### src/rtl/serial_shift_ctrl.sv
// Parallel-to-serial frame controller: LSB-first data bits paced by tick, then a done pulse.
// Optional even-parity bit after the data is enabled by defining PARITY_EN.
module serial_shift_ctrl #(
  parameter int N = 8
) (
  input  logic         clk,
  input  logic         reset,
  input  logic         in_valid,
  input  logic [N-1:0] in_data,
  output logic         in_ready,
  input  logic         tick,
  output logic         so,
  output logic         so_active,
  output logic         done
);

  localparam int CW = $clog2(N);
  localparam logic [CW-1:0] LAST_BIT = CW'(N - 1);

  typedef enum logic [1:0] {
    IDLE,
    SHIFT,
`ifdef PARITY_EN
    PARITY,
`endif
    DONE
  } state_t;

  state_t        state, next_state;
  logic [N-1:0]  shreg;
  logic [CW-1:0] bit_cnt;
  logic          load, shift;
  logic          done_q, active_q;
`ifdef PARITY_EN
  logic          parity_q;
`endif

  // NOTE: every signal driven here gets a default first, so no path can infer a latch.
  always_comb begin
    next_state = state;
    load       = 1'b0;
    shift      = 1'b0;
    unique case (state)
      IDLE: begin
        if (in_valid) begin
          load       = 1'b1;
          next_state = SHIFT;
        end
      end
      SHIFT: begin
        if (tick) begin
          shift = 1'b1;
          if (bit_cnt == LAST_BIT) begin
`ifdef PARITY_EN
            next_state = PARITY;
`else
            next_state = DONE;
`endif
          end
        end
      end
`ifdef PARITY_EN
      PARITY: begin
        if (tick) next_state = DONE;
      end
`endif
      DONE:    next_state = IDLE;
      default: next_state = IDLE;
    endcase
  end

  // NOTE: state elements use non-blocking assignments so all flops update from pre-edge values.
  always_ff @(posedge clk or posedge reset) begin
    if (reset) begin
      state    <= IDLE;
      shreg    <= '0;
      bit_cnt  <= '0;
      done_q   <= 1'b0;
      active_q <= 1'b0;
    end else begin
      state <= next_state;
      if (load) begin
        shreg   <= in_data;
        bit_cnt <= '0;
      end else if (shift) begin
        shreg   <= {1'b0, shreg[N-1:1]};
        bit_cnt <= bit_cnt + CW'(1);
      end
      // Flag outputs are flopped from the next-state decode so they track state without glitches.
      done_q   <= (next_state == DONE);
`ifdef PARITY_EN
      active_q <= (next_state == SHIFT) || (next_state == PARITY);
`else
      active_q <= (next_state == SHIFT);
`endif
    end
  end

`ifdef PARITY_EN
  always_ff @(posedge clk or posedge reset) begin
    if (reset)     parity_q <= 1'b0;
    else if (load) parity_q <= ^in_data;
  end
`endif

  always_comb begin
    so = 1'b1;
    unique case (state)
      SHIFT:   so = shreg[0];
`ifdef PARITY_EN
      PARITY:  so = parity_q;
`endif
      default: so = 1'b1;
    endcase
  end

  assign in_ready  = (state == IDLE);
  assign so_active = active_q;
  assign done      = done_q;

endmodule

### config.mk
export PLATFORM = asap7
export DESIGN_NAME = serial_shift_ctrl
export DESIGN_NICKNAME = d
export VERILOG_FILES = /design/src/rtl/serial_shift_ctrl.sv
export SDC_FILE = /design/constraint.sdc
export NUM_CORES = 1
export LEC_CHECK = 0
export ABC_AREA = 1
export BUFFER_PORTS_ARGS = -buffer_cell BUFx2_ASAP7_75t_R
export CORE_ASPECT_RATIO = 0.6
export CORE_MARGIN = 1
export CORE_UTILIZATION = 36
export CORNER = TC
export CTS_CLUSTER_SIZE = 12
export DETAILED_ROUTE_END_ITERATION = 16
export GPL_ROUTABILITY_DRIVEN = 1
export PLACE_DENSITY_LB_ADDON = 0.3
export SLEW_MARGIN = 15
export SYNTH_ARGS = -nofsm -noshare
export SYNTH_HDL_FRONTEND = slang
export SYNTH_SLANG_ARGS = --single-unit
export TNS_END_PERCENT = 1
### constraint.sdc
# times in ps, capacitances in fF
create_clock -name clk -period 241 [get_ports clk]
set_clock_uncertainty 20 [all_clocks]
set_input_delay 24.1 -clock clk [delete_from_list [all_inputs] [get_ports clk]]
set_output_delay 24.1 -clock clk [all_outputs]
set_load 0.5 [all_outputs]
==> results of run 1 <==
worst paths after layout:
path | from | slack [ps] | to
min in group clk | tick | 5 | state[0]
min | reset | -0.1 | shreg[7]
max in group asynchronous | reset | 176 | state[0]
min reg2reg | shreg[7] | 36 | shreg[7]
max reg2reg | state[0] | 17 | bit_cnt[1]
max | done | 9 | so
flip-flops by register name (all words and copies together), names as in the netlist:
| signal | flops |
|---|---|
| bit_cnt | 3 |
| done | 1 |
| shreg | 8 |
| state | 1 |
where the power goes:
| part | switching (W) | leakage [nW] | internal (W) |
|---|---|---|---|
| clock | 0.0000208 | 0.273 | 0.0000168 |
| combinational | 0.000140 | 9.54 | 0.000102 |
| sequential | 0.0000184 | 2.20 | 0.000103 |
| total | 0.000179 | 12.0 | 0.000222 |
cell type report:
type | instances | area [µm²]
inverter | 16 | 0.831
sequential | 13 | 4.93
timing repair buffer | 40 | 3.21
tie | 13 | 0.569
fill | 193 | 19.1
multi-input combinational | 53 | 6.97
clock buffer | 4 | 0.292
tap | 34 | 0.991
logic make-up (layout without fill, tap and decap cells):
group / count (synthesis) / count (layout)
flip-flops: 13 / 13
other: 1 / 13
AO/OA/AOI/OAI: 19 / 19
buffers and inverters: 22 / 60
XOR/XNOR: 1 / 1
AND/OR/NAND/NOR: 33 / 33
Yosys cell counts:
cell type    instances  share of area
INVx1               14          0.043
DFFASRHQNx1         13           0.35
NOR2x1              11          0.068
OAI21x1             11          0.091
NAND3x1              8          0.091
AOI21x1              7          0.058
BUFx12f              4          0.074
NAND2x1              4          0.025
NAND3x2              4          0.083
AND2x2               2          0.012
BUFx6f               2          0.021
AND3x1               1         0.0062
INVx3                1         0.0052
INVx8                1          0.010
NOR3x1               1          0.011
NOR3x2               1          0.021
OAI22x1              1          0.010
OR3x1                1         0.0062
TIEHIx1              1         0.0031
XOR2x2               1          0.011
critical path: stages (launching register included):
cell	delay, ps
DFFASRHQNx1	61
BUFx6f	26
INVx3	12
OR3x1	27
BUFx2	19
through the flow:
step	power (W)	instance area (µm²)	std cells	utilization
after floorplan	0.000350	14.6	101	-
after global placement	0.000360	16.3	152	0.440
after detailed placement	0.000363	16.3	152	0.440
after CTS	0.000405	17.8	173	0.482
after global routing	0.000418	17.8	173	0.482
final	0.000401	17.8	173	0.482
layer usage:
metal,GRT usage,part of all wire,up-vias
M5,0.00792,0.015,0
M7,0,0,-
M6,0,0,0
M4,0.0261,0.097,6
M3,0.0678,0.43,35
M2,0.101,0.45,466
M1,-,-,361
repair_timing:
action                    in CTS  in global routing
hold endpoints to repair      21                  0
hold buffers                  17                  0
resized for setup              0                  0
==> flow_summary.json, run 1 <==
{
  "cp-start-kind": "flip-flop",
  "cts.htree.levels": 1,
  "grt_pass1_wl_um": 360,
  "dp_hpwl_um": 167,
  "setup-tns-final_ps": 0,
  "drtPass1Iterations": 3,
  "n_antenna_cell": 0,
  "rsz0062_at_grt": "no",
  "synthSimpleGateAreaFrac": 0.323,
  "cts_buffer_depth": 2,
  "fmax_mhz": 4310,
  "syn_to_final_growth_pct": 26.0,
  "cts_setup_buffers": 0,
  "m3WireLength_um": 89,
  "r2r_cells": 6,
  "setup-violations-final": 0,
  "synth_xor_area_frac": 0.0114,
  "grt_usage": 0.0409,
  "drc": 0,
  "period_share": 0.962,
  "final_cell_mix": "36 x BUFx2, 14 x INVx1, 13 x DFFASRHQNx1, 13 x TIEHIx1",
  "vias": 868,
  "final_hold_viol_count": 1,
  "power_density_nw_per_um2": 22500,
  "syn_avg_cell_area_um2": 0.159,
  "synth_seq_cells": 13,
  "clk_pin_slew_ps": 24,
  "numPortBuffers": 15,
  "start_util": 0.382,
  "synth_comb_area_leader": "simple AND/OR/NAND/NOR gates",
  "overflow": 0,
  "ioPinCount": 16,
  "synth-seq-area-share": 0.349,
  "route.m4.wl_um": 20,
  "synth_cell_types": 20,
  "viasPerCell": 5.02,
  "vdd_drop_max_mv": 4.66,
  "crit_type": "flip-flop to output port",
  "worstMarginPinSlew_ps": 111,
  "maxSlewViolCount": 0,
  "p_leak_nw": 12.0,
  "postRouteAntennaNets": 0,
  "dp_slack_ps": 15.0,
  "die_area_um2": 69.1,
  "slew-limit-headroom": 0.652,
  "routabilityCongestion": 0.494,
  "finalWirelength_um": 206,
  "arrival_ps": 188,
  "die_w_um": 10.1,
  "synthCells": 89,
  "core-area_um2": 36.9,
  "cts.sinks": 13,
  "period_needed_ps": 232,
  "crit_required_ps": 197,
  "synth_area_um2": 14.1,
  "end_kind": "output port",
  "clk_latency_ps": 42,
  "hold_class": "primary input to async pin",
  "synth_warnings": 1,
  "grt_max_degree": 14,
  "outcome": "complete, but fails checks",
  "die_h_um": 6.85,
  "synth_compound_area_frac": 0.159,
  "routedWlPerCell_um": 1.19,
  "dr.first_iter.drc_count": 32,
  "whs_ps": -0.109,
  "cap_viol_max_count": 0,
  "failed_checks": "hold timing",
  "first_global_vias": 809,
  "rows": 17,
  "final_common_cell": "BUFx2",
  "cts-buffers-inserted": 3,
  "cp_max_fo": 6,
  "cts_tree": "done",
  "fin_ws_ps": 9.07,
  "synth_fa_ha_area_frac": 0,
  "drive_gt1_frac": 0.388,
  "nets": 152,
  "root_buffer": "BUFx2",
  "drt-m2-wl_um": 92
}
Note: power is estimated with default switching activity, not from simulation.
==> run 2: changes to the inputs <==
--- a/config.mk
+++ b/config.mk
@@ -7,6 +7,8 @@
 export LEC_CHECK = 0
 export ABC_AREA = 1
 export BUFFER_PORTS_ARGS = -buffer_cell BUFx2_ASAP7_75t_R
+export CELL_PAD_IN_SITES_DETAIL_PLACEMENT = 1
+export CELL_PAD_IN_SITES_GLOBAL_PLACEMENT = 1
 export CORE_ASPECT_RATIO = 0.6
 export CORE_MARGIN = 1
 export CORE_UTILIZATION = 36
==> run 2 against run 1 <==
Against the previous run:
- the flow still finishes with violations (hold timing)
- first-iteration DRC count is 56% lower
- cell count increased by 1.7%
- clock power increased by 42%
- highest routed layer unchanged
==> flow_summary.json, run 2 (same netlist as run 1, synthesis figures left out) <==
{
  "outcome": "complete, but fails checks",
  "postRouteAntennaNets": 0,
  "maxSlewViolCount": 0,
  "crit_type": "flip-flop to flip-flop",
  "m3WireLength_um": 116,
  "period_needed_ps": 230,
  "final_cells": 176,
  "rows": 17,
  "crit_required_ps": 247,
  "root_buffer": "BUFx2",
  "drc": 0,
  "largest-register": "shreg",
  "dp_hpwl_um": 189,
  "clk_latency_ps": 44,
  "dp_cells": 152,
  "largest_reg_flops": 8,
  "n_antenna_cell": 0,
  "grt_pass1_wl_um": 426,
  "period_share": 0.955,
  "p_leak_nw": 13.2,
  "cts_tree": "done",
  "viasPerCell": 5.11,
  "cap_viol_max_count": 0,
  "drtPass1Iterations": 3,
  "finalWirelength_um": 245,
  "cp_max_fo": 7,
  "grt_usage": 0.0491,
  "die_area_um2": 69.1,
  "syn_to_final_growth_pct": 30.0,
  "cp-start-kind": "flip-flop",
  "arrival_ps": 236,
  "core-area_um2": 36.9,
  "rr_startpoint": "done",
  "crit_start": "done",
  "cts.htree.levels": 1,
  "cts_buffer_depth": 2,
  "fmax_mhz": 4350,
  "drt-m2-wl_um": 102,
  "routabilityCongestion": 0.489,
  "setup-violations-final": 0,
  "cts-buffers-inserted": 3,
  "whs_ps": -0.431,
  "first_global_vias": 943,
  "nets": 155,
  "final_cell_mix": "36 x BUFx2, 14 x INVx1, 13 x DFFASRHQNx1, 13 x TIEHIx1",
  "clk_pin_slew_ps": 27,
  "worstMarginPinSlew_ps": 117,
  "cts_resized": 0,
  "end_kind": "flip-flop",
  "dr.first_iter.drc_count": 14,
  "ioPinCount": 16,
  "cts.sinks": 13,
  "drive_gt1_frac": 0.401,
  "failed_checks": "hold timing",
  "slew-limit-headroom": 0.636,
  "vdd_drop_max_mv": 4.33,
  "route.m4.wl_um": 17,
  "start_util": 0.382,
  "numPortBuffers": 15,
  "routedWlPerCell_um": 1.39,
  "final_common_cell": "BUFx2",
  "hold_class": "primary input to async pin",
  "final_hold_viol_count": 2,
  "grt_max_degree": 14,
  "die_h_um": 6.85,
  "largestRegisters": "shreg x8, bit_cnt x3",
  "setup-tns-final_ps": 0,
  "rsz0062_at_grt": "no",
  "power_density_nw_per_um2": 23200,
  "die_w_um": 10.1,
  "vias": 899,
  "overflow": 0
}
run 2: stage by stage:
| stage | worst slack [ps] | util | total power (W) | area, µm² |
|---|---|---|---|---|
| finish | 10.9 | 0.497 | 0.000425 | 18.3 |
| global route | 4.22 | 0.497 | 0.000444 | 18.3 |
| CTS | 4.81 | 0.490 | 0.000427 | 18.1 |
| detailed placement | 19.8 | 0.443 | 0.000368 | 16.4 |
| global placement | 22.3 | 0.443 | 0.000365 | 16.4 |
| floorplan | 29.8 | - | 0.000350 | 14.6 |
run 2: repair_timing:
| item | CTS | global route |
|---|---|---|
| setup buffers | 0 | 2 |
| hold buffers | 18 | 0 |
| hold endpoints to repair | 21 | 0 |
| endpoints found under the setup margin | 0 | 1 |
run 2: where the power goes:
part	switching (W)	total (W)	internal, W
logic	0.000142	0.000250	0.000108
registers	0.0000185	0.000122	0.000103
clock network	0.0000234	0.0000535	0.0000301
run 2: final timing paths:
kind                       slack, ps         end  cells after the start
max                               11  bit_cnt[2]                      6
min                             -0.4  bit_cnt[1]                      3
max reg2reg                       11  bit_cnt[2]                      6
min reg2reg                       53    shreg[2]                      3
max in group asynchronous        175    shreg[1]                      3
min in group clk                   2    state[0]                      4
run 2: critical path, cell delays in order, from the launching register on:
cell and delay, ps:
DFFASRHQNx1 64, BUFx6f 25, BUFx6f 19, NAND3x2 27
BUFx6f 32, NAND3x1 14, OAI21x1 10
run 2: routing by layer:
metal	track usage	share of wire	up-vias
M1	-	-	368
M2	0.104	0.42	492
M3	0.0976	0.47	27
M4	0.0255	0.069	12
M5	0.0128	0.033	0
M6	0	0	0
M7	0	0	-
run 2: area by class of cell:
type / count / area [µm²]
Fill cell: 255 / 18.6
Multi-Input combinational cell: 53 / 6.97
Sequential cell: 13 / 4.93
Timing Repair Buffer: 43 / 3.63
Tap cell: 34 / 0.991
Inverter: 16 / 0.831
Tie cell: 13 / 0.569
Clock buffer: 4 / 0.423
==> run 3: changes to the inputs <==
--- a/config.mk
+++ b/config.mk
@@ -11,12 +11,14 @@
 export CELL_PAD_IN_SITES_GLOBAL_PLACEMENT = 1
 export CORE_ASPECT_RATIO = 0.6
 export CORE_MARGIN = 1
-export CORE_UTILIZATION = 36
+export CORE_UTILIZATION = 45
 export CORNER = TC
+export CTS_CLUSTER_DIAMETER = 15
 export CTS_CLUSTER_SIZE = 12
 export DETAILED_ROUTE_END_ITERATION = 16
 export GPL_ROUTABILITY_DRIVEN = 1
 export PLACE_DENSITY_LB_ADDON = 0.3
+export SETUP_SLACK_MARGIN = 20.0
 export SLEW_MARGIN = 15
 export SYNTH_ARGS = -nofsm -noshare
 export SYNTH_HDL_FRONTEND = slang
==> run 3 against run 2 <==
Against the previous run:
- the flow finishes with violations (setup timing)
- worst setup slack got worse by 16 ps
- cell count down 1.1%
- critical path depth is 2 lower
- cell area is 0.16% higher
- non-clock buffer count is 2 higher
- sequential share of layout area barely moved
- maximum frequency down 6.4%
- via count up 6.6%
- hold slack improved by 4.7 ps
- largest power group unchanged
- highest routed layer unchanged
==> flow_summary.json, run 3 (same netlist as run 1, synthesis figures left out) <==
{
  "root_buffer": "BUFx2",
  "crit_required_ps": 197,
  "cts.htree.levels": 1,
  "cap_viol_max_count": 0,
  "start_util": 0.485,
  "postRouteAntennaNets": 0,
  "grt_max_degree": 14,
  "drtPass1Iterations": 3,
  "cp_max_fo": 3,
  "rr_startpoint": "state[0]",
  "arrival_ps": 202,
  "end_kind": "output port",
  "rows": 15,
  "fillers": 224,
  "r2r_slack_ps": 1,
  "fin_ws_ps": -4.85,
  "period_needed_ps": 246,
  "n_antenna_cell": 0,
  "largest_reg_flops": 8,
  "slew-limit-headroom": 0.622,
  "outcome": "complete, but fails checks",
  "r2r_cells": 7,
  "die_area_um2": 58.5,
  "crit_type": "flip-flop to output port",
  "drive_gt1_frac": 0.417,
  "nets": 157,
  "numPortBuffers": 15,
  "final_hold_viol_count": 0,
  "fmax_mhz": 4070,
  "routabilityCongestion": 0.474,
  "final_common_cell": "BUFx2",
  "dr.first_iter.drc_count": 16,
  "stdcell_area_um2": 18.4,
  "setup-tns-final_ps": -4.85,
  "cts_tree": "done",
  "clk_pin_slew_ps": 27,
  "cp-start-kind": "flip-flop",
  "syn_to_final_growth_pct": 30.2,
  "viasPerCell": 5.51,
  "first_global_vias": 990,
  "p_leak_nw": 13.1,
  "dpl_cell_area_um2": 16.3,
  "largestRegisters": "shreg x8, bit_cnt x3",
  "final_cells": 174,
  "die_h_um": 6.34,
  "dp_hpwl_um": 195,
  "failed_checks": "setup timing",
  "grt_pass1_wl_um": 485,
  "maxSlewViolCount": 0,
  "core-area_um2": 29.1,
  "r2r-end": "bit_cnt[1]",
  "period_share": 1.02,
  "overflow": 0,
  "worstMarginPinSlew_ps": 121,
  "largest-register": "shreg",
  "power_density_nw_per_um2": 24400,
  "clk_latency_ps": 43,
  "setup-violations-final": 1,
  "final_cell_mix": "33 x BUFx2, 13 x INVx1, 13 x DFFASRHQNx1, 13 x TIEHIx1",
  "vias": 958,
  "grt_usage": 0.0672,
  "cts-buffers-inserted": 3,
  "rsz0062_at_grt": "yes",
  "die_w_um": 9.23,
  "cts_buffer_depth": 2,
  "ioPinCount": 16,
  "utilization": 0.632,
  "cts.sinks": 13,
  "drc": 0,
  "endpoint": "so",
  "vdd_drop_max_mv": 4.30,
  "dp_cells": 150,
  "total_power_w": 0.000448,
  "routedWlPerCell_um": 1.64,
  "hold_class": "primary input to async pin",
  "crit_start": "state[0]",
  "finalWirelength_um": 286
}
run 3: cell types whose count changed in the layout (fill, tap and decap cells not counted), sizes merged:
cell	before	now
BUF	47	49
run 3: worst max-delay path, stage by stage (launching register included):
cell and delay (ps):
DFFASRHQNx1 70, BUFx3 27, BUFx6f 17, OR3x1 26, BUFx3 18
run 3: per-stage QoR:
step / worst slack (ps) / hold WS, ps
4_1_cts: -18.0 / 0.900
2_1_floorplan: 29.8 / 8.50
5_1_grt: -13.9 / 3.42
3_5_place_dp: 1.82 / 27.5
6_report: -4.85 / 4.28
3_3_place_gp: 4.65 / 26.5
run 3: layout make-up:
type | count | area (µm²) | share of cell area
tie cells | 13 | 0.569 | 0.0310
well taps | 30 | 0.875 | 0.0476
multi-input cells | 53 | 6.97 | 0.379
inverters | 16 | 0.846 | 0.0460
clock buffers | 4 | 0.423 | 0.0230
repair buffers | 45 | 3.76 | 0.205
flip-flops and latches | 13 | 4.93 | 0.268
run 3: repair_timing:
item,in CTS,in global routing
gates cloned,0,0
resized for setup,7,1
hold buffers,17,0
setup buffers,2,1
hold endpoints to repair,21,0
endpoints found under the setup margin,12,16
pin swaps,2,2
run 3: worst min path at each step:
stage                     from         end  depth (start not counted)
global placement    in_data[7]    shreg[7]                          3
detailed placement  in_data[7]    shreg[7]                          3
finish                   reset  bit_cnt[2]                          3
floorplan           in_data[7]    shreg[7]                          2
global route             reset    shreg[4]                          3
CTS                      reset    shreg[4]                          3
run 3: layer usage:
| metal | GRT usage | routed length [µm] | up-vias |
|---|---|---|---|
| M1 | - | - | 371 |
| M2 | 0.138 | 107 | 535 |
| M3 | 0.137 | 146 | 37 |
| M4 | 0.0319 | 21 | 15 |
| M5 | 0.0222 | 10 | 0 |
| M6 | 0 | 0 | 0 |
| M7 | 0 | 0 | - |
run 3: power breakdown:
part           leakage, nW  total [W]  switching (W)  internal (W)
Clock                0.512  0.0000528      0.0000227     0.0000301
Combinational         10.3   0.000272       0.000152      0.000120
Sequential            2.20   0.000123      0.0000198      0.000103
Total                 13.1   0.000448       0.000195      0.000253
